**src/rtl/gps_code_correlator.sv**
```systemverilog
// Early/punctual/late accumulate-and-dump correlator: six saturating I/Q sums
// integrated over INT_EPOCHS code periods, presented through a valid/ready dump register.
module gps_code_correlator #(
  parameter int SAMPLE_W   = 4,
  parameter int ACC_W      = 24,
  parameter int CNT_W      = 16,
  parameter int INT_EPOCHS = 1
) (
  input  logic                clk,
  input  logic                rst,
  input  logic                enable,
  input  logic                sample_valid,
  input  logic [SAMPLE_W-1:0] i_sample,
  input  logic [SAMPLE_W-1:0] q_sample,
  input  logic                ca_code_e,
  input  logic                ca_code_p,
  input  logic                ca_code_l,
  input  logic                code_epoch,
  output logic [ACC_W-1:0]    ie,
  output logic [ACC_W-1:0]    qe,
  output logic [ACC_W-1:0]    ip,
  output logic [ACC_W-1:0]    qp,
  output logic [ACC_W-1:0]    il,
  output logic [ACC_W-1:0]    ql,
  output logic [CNT_W-1:0]    sample_count,
  output logic                dump_valid,
  input  logic                dump_ready,
  output logic                overrun
);
  localparam int NCH  = 6;
  localparam int EP_W = 5;
  localparam logic [EP_W-1:0] EP_LAST = EP_W'(INT_EPOCHS);

  typedef enum logic {IDLE, ACCUM} state_t;

  state_t                    state_q, state_d;
  logic [NCH-1:0][ACC_W-1:0] acc_q, acc_d, sums_q, sums_d, contrib;
  logic [CNT_W-1:0]          cnt_q, cnt_d, dcnt_q, dcnt_d;
  logic [EP_W-1:0]           ep_q, ep_d;
  logic                      dv_q, dv_d, ovr_q, ovr_d;
  logic                      close;
  logic [2:0]                chip;

  assign chip = {ca_code_l, ca_code_p, ca_code_e};

  // Channel order: ie, qe, ip, qp, il, ql. Chip 1 negates the sample.
  for (genvar c = 0; c < NCH; c++) begin : g_ch
    logic [SAMPLE_W-1:0] smp;
    logic [ACC_W-1:0]    ext;
    assign smp        = (c % 2 == 0) ? i_sample : q_sample;
    assign ext        = {{(ACC_W-SAMPLE_W){smp[SAMPLE_W-1]}}, smp};
    assign contrib[c] = chip[c/2] ? -ext : ext;
  end

  function automatic logic [ACC_W-1:0] sat_add(input logic [ACC_W-1:0] a, input logic [ACC_W-1:0] b);
    logic [ACC_W:0] s;
    s = {a[ACC_W-1], a} + {b[ACC_W-1], b};
    if (s[ACC_W] != s[ACC_W-1])
      sat_add = s[ACC_W] ? {1'b1, {(ACC_W-1){1'b0}}} : {1'b0, {(ACC_W-1){1'b1}}};
    else
      sat_add = s[ACC_W-1:0];
  endfunction

  always_comb begin
    state_d = state_q;
    acc_d   = acc_q;
    cnt_d   = cnt_q;
    ep_d    = ep_q;
    sums_d  = sums_q;
    dcnt_d  = dcnt_q;
    dv_d    = dv_q;
    ovr_d   = ovr_q;
    close   = 1'b0;
    if (dv_q && dump_ready) dv_d = 1'b0;
    if (!enable) begin
      state_d = IDLE;
      acc_d   = '0;
      cnt_d   = '0;
      ep_d    = '0;
    end else if (sample_valid) begin
      if (state_q == IDLE) begin
        if (code_epoch) begin
          state_d = ACCUM;
          acc_d   = contrib;
          cnt_d   = CNT_W'(1);
          ep_d    = EP_W'(1);
        end
      end else if (code_epoch && ep_q == EP_LAST) begin
        // Closing sample belongs to the next integration, not this dump.
        close = 1'b1;
        acc_d = contrib;
        cnt_d = CNT_W'(1);
        ep_d  = EP_W'(1);
      end else begin
        if (code_epoch) ep_d = ep_q + EP_W'(1);
        for (int c = 0; c < NCH; c++) acc_d[c] = sat_add(acc_q[c], contrib[c]);
        cnt_d = (&cnt_q) ? cnt_q : cnt_q + CNT_W'(1);
      end
    end
    if (close) begin
      if (!dv_q || dump_ready) begin
        sums_d = acc_q;
        dcnt_d = cnt_q;
        dv_d   = 1'b1;
      end else begin
        ovr_d = 1'b1;
      end
    end
  end

  always_ff @(posedge clk or posedge rst) begin
    if (rst) begin
      state_q <= IDLE;
      acc_q   <= '0;
      cnt_q   <= '0;
      ep_q    <= '0;
      sums_q  <= '0;
      dcnt_q  <= '0;
      dv_q    <= 1'b0;
      ovr_q   <= 1'b0;
    end else begin
      state_q <= state_d;
      acc_q   <= acc_d;
      cnt_q   <= cnt_d;
      ep_q    <= ep_d;
      sums_q  <= sums_d;
      dcnt_q  <= dcnt_d;
      dv_q    <= dv_d;
      ovr_q   <= ovr_d;
    end
  end

  assign ie           = sums_q[0];
  assign qe           = sums_q[1];
  assign ip           = sums_q[2];
  assign qp           = sums_q[3];
  assign il           = sums_q[4];
  assign ql           = sums_q[5];
  assign sample_count = dcnt_q;
  assign dump_valid   = dv_q;
  assign overrun      = ovr_q;
endmodule

```
**config.mk**
```make
export PLATFORM = asap7
export DESIGN_NAME = gps_code_correlator
export DESIGN_NICKNAME = d
export VERILOG_FILES = /design/src/rtl/gps_code_correlator.sv
export SDC_FILE = /design/constraint.sdc
export NUM_CORES = 1
export LEC_CHECK = 0
export CORE_ASPECT_RATIO = 0.8
export CORE_MARGIN = 1
export CORE_UTILIZATION = 55
export CORNER = BC
export CTS_CLUSTER_DIAMETER = 30
export CTS_CLUSTER_SIZE = 40
export DETAILED_ROUTE_END_ITERATION = 16
export DONT_BUFFER_PORTS = 1
export PLACE_DENSITY = 0.74
export REMOVE_ABC_BUFFERS = 1
export SLEW_MARGIN = 20
export SYNTH_ARGS = -nofsm -noshare
export SYNTH_HDL_FRONTEND = slang
export SYNTH_SLANG_ARGS = --single-unit
```
**constraint.sdc**
```tcl
# times in ps, capacitances in fF
create_clock -name clk -period 750 [get_ports clk]
set_input_delay 112.5 -clock clk [delete_from_list [all_inputs] [get_ports clk]]
set_output_delay 112.5 -clock clk [all_outputs]
set_load 5 [all_outputs]
```
== Yosys cells after proc, flatten, opt, wreduce, memory -nomap -nowiden ==
Cells that the tools add are included.
Widths: inputs -> output; s select.

* Bits in registers: 328
* Output and inout bits: 162
* Word-level logic and storage cells: 96

* Add/sub/neg operators: 10
* Eq/ne operators: 11
* Multiplexer cells: 46
* Bitwise logic cells: 1
* Reduce and logical (&&, ||, !) cells: 10

{| class="wikitable"
|+ Operators with widths
! kind !! count
|-
| $mux 144 || 5
|-
| $mux 24 || 18
|-
| $add 24x24->25 || 6
|-
| $mux 16 || 6
|-
| $neg 24->24 || 2
|-
| $mux 5 || 6
|-
| $add 16x1->16 const B || 1
|-
| $reduce_and 16->1 || 1
|-
| $mux 1 || 11
|-
| $ne 1x1->1 || 6
|-
| $ne 3x1->1 const B || 2
|-
| $reduce_and 2->1 || 3
|-
| $reduce_and 3->1 || 2
|-
| $add 5x1->5 const B || 1
|-
| $eq 5x1->1 const B || 1
|-
| $ne 4x4->1 const B || 1
|-
| $logic_and 1x1->1 || 2
|-
| $ne 2x1->1 const B || 1
|-
| $logic_not 1->1 || 1
|-
| $logic_or 1x1->1 || 1
|-
| $not 1->1 || 1
|}

== Longest topological paths before layout ==
* Word-level depth: 9
* Gate-level depth with buffers: 23
* Gate-level depth less buffers: 19

== Least setup slack after synthesis ==
Ideal clock, no wire load.

* Kind: input-to-reg
* From: in q_sample[0]
* To: reg acc_q[139] in the netlist's numbering
* Library setup time: 14.9 ps
* Data arrival time: 614.0 ps
* Required time: 735.1 ps
* Slack: 121.1 ps
* Cell stages on the path: 21
* Buffers on the path: 3
* Path through: BUFx2 -> BUFx2 -> AND2x2 -> XNOR2x2 -> FAx1 -> FAx1 -> INVx1 -> MAJx2 -> OA21x2 -> OA31x2 -> AO21x1 -> OR5x1 -> OA21x2 -> AO21x1 -> AO21x1 -> FAx1 -> XNOR2x2 -> NOR2x1 -> BUFx2 -> AND3x1 -> AO221x1

* Cells in the longest elaborated chain, start to end: 9

{| class="wikitable"
|+ Ends and longest elaborated chain
! item !! line !! text
|-
| start: declaration || 14 || <nowiki>input logic [SAMPLE_W-1:0] q_sample,</nowiki>
|-
| $neg 24->24 || 52 || <nowiki>assign contrib[c] = chip[c/2] ? -ext : ext;</nowiki>
|-
| $mux 24 (*) || 52 ||
|-
| $add 24x24->25 || 57 || <nowiki>s = {a[ACC_W-1], a} + {b[ACC_W-1], b};</nowiki>
|-
| $mux 24 / $ne 1x1->1 (equally long branches) || 59, 58 ||
|-
| $mux 24 || 58 || <nowiki>if (s[ACC_W] != s[ACC_W-1])</nowiki>
|-
| $mux 144 || 88 || <nowiki>end else if (code_epoch && ep_q == EP_LAST) begin</nowiki>
|-
| $mux 144 (*) || 81 || <nowiki>if (state_q == IDLE) begin</nowiki>
|-
| $mux 144 (*) || 80 || <nowiki>end else if (sample_valid) begin</nowiki>
|-
| $mux 144 (*) || 75 || <nowiki>if (!enable) begin</nowiki>
|-
| end signal: assignment || 114 || <nowiki>acc_q <= '0;</nowiki>
|-
| end signal: assignment || 123 || <nowiki>acc_q <= acc_d;</nowiki>
|-
| end: declaration || 37 || <nowiki>logic [NCH-1:0][ACC_W-1:0] acc_q, acc_d, sums_q, sums_d, contrib;</nowiki>
|}

Mark *: on every way between the ends. The rest lies on a longest branch, timed or not. The select of a mux whose other input is x is not followed.
A chain may end at the register's enable or synchronous reset.

== Worst setup path after layout ==
* From: in q_sample[0]
* To: reg acc_q[43] in the netlist's numbering

The elaborated chain is that of the path after synthesis.

==> run summary <==
Setup path
- 807 ps — required time at the worst-slack endpoint
- 1 — Worst Path Buf+Inv
- compound AO/OA/AOI/OAI gates — kind of cell with the highest combined delay on the critical path
- acc_q[24] — Reg-to-Reg Start
- 189 ps — slack of the worst reg-to-reg path
- 635 ps — arrival time at the worst endpoint
- input pin to flop — Crit Path Class
- OA21x2_ASAP7_75t_R — CP most frequent cell
- 18 — CP max FO
- AND2x2, XNOR2x2, FAx1, FAx1, INVx1, OA211x2, OA21x2, OR3x1, OA21x2, OR2x2, OA21x2, OA21x2, AO21x1, FAx1, XNOR2x2, NOR2x1, OA211x2, OR3x1, AO21x1 — ordered cell list for the critical path
- 84 ps — max incr delay on CP
- acc_q[43] — end of the worst register-to-register path
- 18 — FF-to-FF path depth
- FAx1_ASAP7_75t_R — slowest stage cell on the critical path
- input pin — startpoint kind of the worst setup timing path
- flop — category of the worst setup path capture point

Clocking
- 0 — hold buffers post-CTS
- done — CTS tree
- 328 — total clock sinks
- BUFx8_ASAP7_75t_R — clock root buffer master
- 12 — total CTS buffers
- 23 ps — clock edge transition at the registers on the reported setup and hold paths
- 0 — # Post-CTS Setup Buffers
- 0 — number of cells upsized or downsized after cts
- 3 — maximum root-to-sink buffer count
- 1 — H-Tree Depth
- 72 ps — source-to-sink clock delay at the later pin of the worst-skew pair

Detailed routing
- 7.61 mm — final wirelength
- 3.75 mm — Routed M3 length
- 867 microns — routed length on M4
- 4 — 1st-pass router iterations
- 0 — antenna-violating nets left
- 2.78 mm — M2 routed wirelength after detailed routing
- 2.58 microns — DR WL/cell
- 25,374 — number of vias after detailed routing
- 0 — number of design rule violations left after detail routing
- 8.59 — Avg Vias per Cell
- 798 — DRT iter0 DRCs

Placed design
- 355 sq um — Placed Area
- 5.29 mm — dpl hpwl
- 0 — number of port buffers
- 0.593 — Final Wtd Congestion
- 115 ps — worst setup slack before clock tree synthesis

Global routing
- 22,214 — via count of the first global-routing pass
- 0 — Remaining Overflow, GRT
- 11.9 mm — global-route wire length before repair
- 117 — pin count of the biggest net entering global routing
- 0.120 — global-route usage over all layers

Outcome
- complete, no violations — status

Die
- 24.5 microns — height of the die
- 83 — placement row count
- 179 — number of top-level design ports
- 30.2 microns — Chip Width
- 740 sq um — Die ar.
- 629 sq um — Core ar.
- 0.554 — initial cell density of the core

Timing
- 303 ps — Worst Max-Slew Pin Slew
- 0.0536 — tightest slew margin relative to the limit
- no — RSZ-0062 raised after global routing
- 11.3 ps — clk_skew
- 0 — Max Slew Vio Count
- 0 ps — Final TNS setup
- 0.771 — share of the cycle needed by the critical path after routing
- 0 — final hold viol count
- 172 ps — post-layout worst setup margin
- 1.73 GHz — f_max
- 578 ps — shortest clock period the worst path allows after layout
- 0 — number of failing setup endpoints in the final timing report
- 38.3 ps — final-layout worst hold slack

Power
- 0.00257 V — largest vdd supply drop
- 2.08 mW — PnR Total Power
- 192 nW — P_leak
- 0.412 — Net Sw Frac
- 1.22 mW — cell-internal power
- 0.173 — clock share of power
- 0.360 — sequential fraction of design power
- 0.857 mW — Net Switching
- 5790 nW/um^2 — ratio of total power to cell area
- 0.467 — portion of total power attributed to combinational logic

Min path
- 1 — WHS Path Cells
- acc_q[119] — terminating pin of the worst hold path
- acc_q[119] — start point of the worst hold path
- flop to flop — Hold Crit Class

Run
- 0 — Maximum Capacitance Violations

Logic synthesis
- 349 sq um — Post-Synthesis Cell Area
- DFFASRHQNx1_ASAP7_75t_R — biggest area consumer among synthesized cells
- 1.00 — fraction of registers with async set/reset
- 0.134 sq um — Avg Synthesized Cell Area
- DFFASRHQNx1_ASAP7_75t_R — top_reg_cell synth
- 44 — distinct cell type count of the synthesized netlist
- 0.356 — proportion of synthesized chip area in sequential cells
- 2,606 — Cells after Synth
- DFFASRHQNx1_ASAP7_75t_R, INVx1_ASAP7_75t_R, AO21x1_ASAP7_75t_R, OA21x2_ASAP7_75t_R, BUFx2_ASAP7_75t_R — commonest cells in the synthesized netlist
- DFFASRHQNx1_ASAP7_75t_R — most repeated cell in the gate-level netlist after synthesis
- 328 — count of state elements after synthesis
- 0.356 — portion of synthesized cell area occupied by the leading cell type
- DFFASRHQNx1_ASAP7_75t_R, XNOR2x2_ASAP7_75t_R, AO21x1_ASAP7_75t_R — cell types with the largest area share after synthesis
- 1 — number of warnings reported in the yosys synthesis log

Final layout
- 359 sq um — Finished Cell Area
- 3.03% — synth-to-layout area growth
- 3,228 — Layout fillers
- 0 — count of antenna diodes in the layout
- 0.234 — ratio of cells with drive above 1 in the final layout
- 2,776 — Final Net Count

## sequential cells by signal, indices dropped and copies added (netlist names), 24 cells and up
name	flops
acc_q	144
ie	24
il	24
ip	24
qe	24
ql	24
qp	24
## cell usage in the layout, fill, tap and decap left out, types with 10 or more instances in the layout
| master | n |
|---|---|
| TIEHIx1_ASAP7_75t_R | 328 |
| NOR2x1_ASAP7_75t_R | 38 |
| XNOR2x2_ASAP7_75t_R | 189 |
| OAI21x1_ASAP7_75t_R | 50 |
| AO221x1_ASAP7_75t_R | 43 |
| AND4x1_ASAP7_75t_R | 61 |
| AND5x1_ASAP7_75t_R | 17 |
| BUFx16f_ASAP7_75t_R | 10 |
| MAJx2_ASAP7_75t_R | 18 |
| BUFx3_ASAP7_75t_R | 14 |
| DFFASRHQNx1_ASAP7_75t_R | 328 |
| AND2x2_ASAP7_75t_R | 66 |
| OA211x2_ASAP7_75t_R | 19 |
| NOR3x1_ASAP7_75t_R | 10 |
| NAND2x1_ASAP7_75t_R | 86 |
| AND3x1_ASAP7_75t_R | 145 |
| AO22x1_ASAP7_75t_R | 32 |
| OR5x1_ASAP7_75t_R | 35 |
| OAI22x1_ASAP7_75t_R | 52 |
| AOI21x1_ASAP7_75t_R | 99 |
| OR2x2_ASAP7_75t_R | 30 |
| AO21x1_ASAP7_75t_R | 276 |
| XOR2x2_ASAP7_75t_R | 14 |
| AO32x1_ASAP7_75t_R | 27 |
| OR4x1_ASAP7_75t_R | 54 |
| INVx1_ASAP7_75t_R | 323 |
| OR3x1_ASAP7_75t_R | 71 |
| OA21x2_ASAP7_75t_R | 230 |
| FAx1_ASAP7_75t_R | 14 |
| OA31x2_ASAP7_75t_R | 14 |
## metal layers
metal,share of wire,global-route usage
M5,0.028,0.0203
M2,0.37,0.304
M7,0,0
M4,0.11,0.0232
M6,0,0
M3,0.49,0.241
## area by class of cell
| cell class | count | area (sq um) | share of cell area |
|---|---|---|---|
| well taps | 208 | 6.07 | 0.0169 |
| multi-input cells | 1729 | 194 | 0.539 |
| clock buffers | 13 | 3.73 | 0.0104 |
| repair buffers | 21 | 2.25 | 0.00625 |
| flip-flops and latches | 328 | 124 | 0.346 |
| tie cells | 328 | 14.3 | 0.0399 |
| inverters | 325 | 14.3 | 0.0397 |
| clock inverters | 1 | 0.554 | 0.00154 |
## per-stage QoR
| step | utilization | instances |
|---|---|---|
| after global placement | 0.564 | 2939 |
| after floorplan | - | 2710 |
| final | 0.571 | 2953 |
| after CTS | 0.571 | 2953 |
| after global routing | 0.571 | 2953 |
| after detailed placement | 0.564 | 2939 |
## kinds of logic (layout without fill, tap and decap cells)
group,after synthesis,in the layout,synth area share
compound gates,870,870,0.277
simple gates,623,623,0.169
buf+inv,548,360,0.0880
flops,328,328,0.356
xor+xnor,204,204,0.0938
fa+ha+maj,32,32,0.0150
other cells,1,328,0.000125
## power by group through the flow
stage	registers (mW)	logic (mW)	clock network (mW)
2_1_floorplan	0.754	0.888	0
3_3_place_gp	0.760	0.957	0
3_5_place_dp	0.762	0.967	0
4_1_cts	0.748	0.970	0.365
5_1_grt	0.756	1.01	0.381
6_report	0.748	0.971	0.361
## worst max-delay path by stage
stage	start	end	slack, ps	cells after the start
3_3_place_gp	q_sample[0]	acc_q[43]	122	19
5_1_grt	q_sample[1]	acc_q[43]	155	19
3_5_place_dp	q_sample[0]	acc_q[43]	115	19
2_1_floorplan	code_epoch	ie[0]	-328	5
6_report	q_sample[0]	acc_q[43]	172	19
4_1_cts	q_sample[1]	acc_q[43]	179	19
Note: power is estimated with default switching activity, not from simulation.
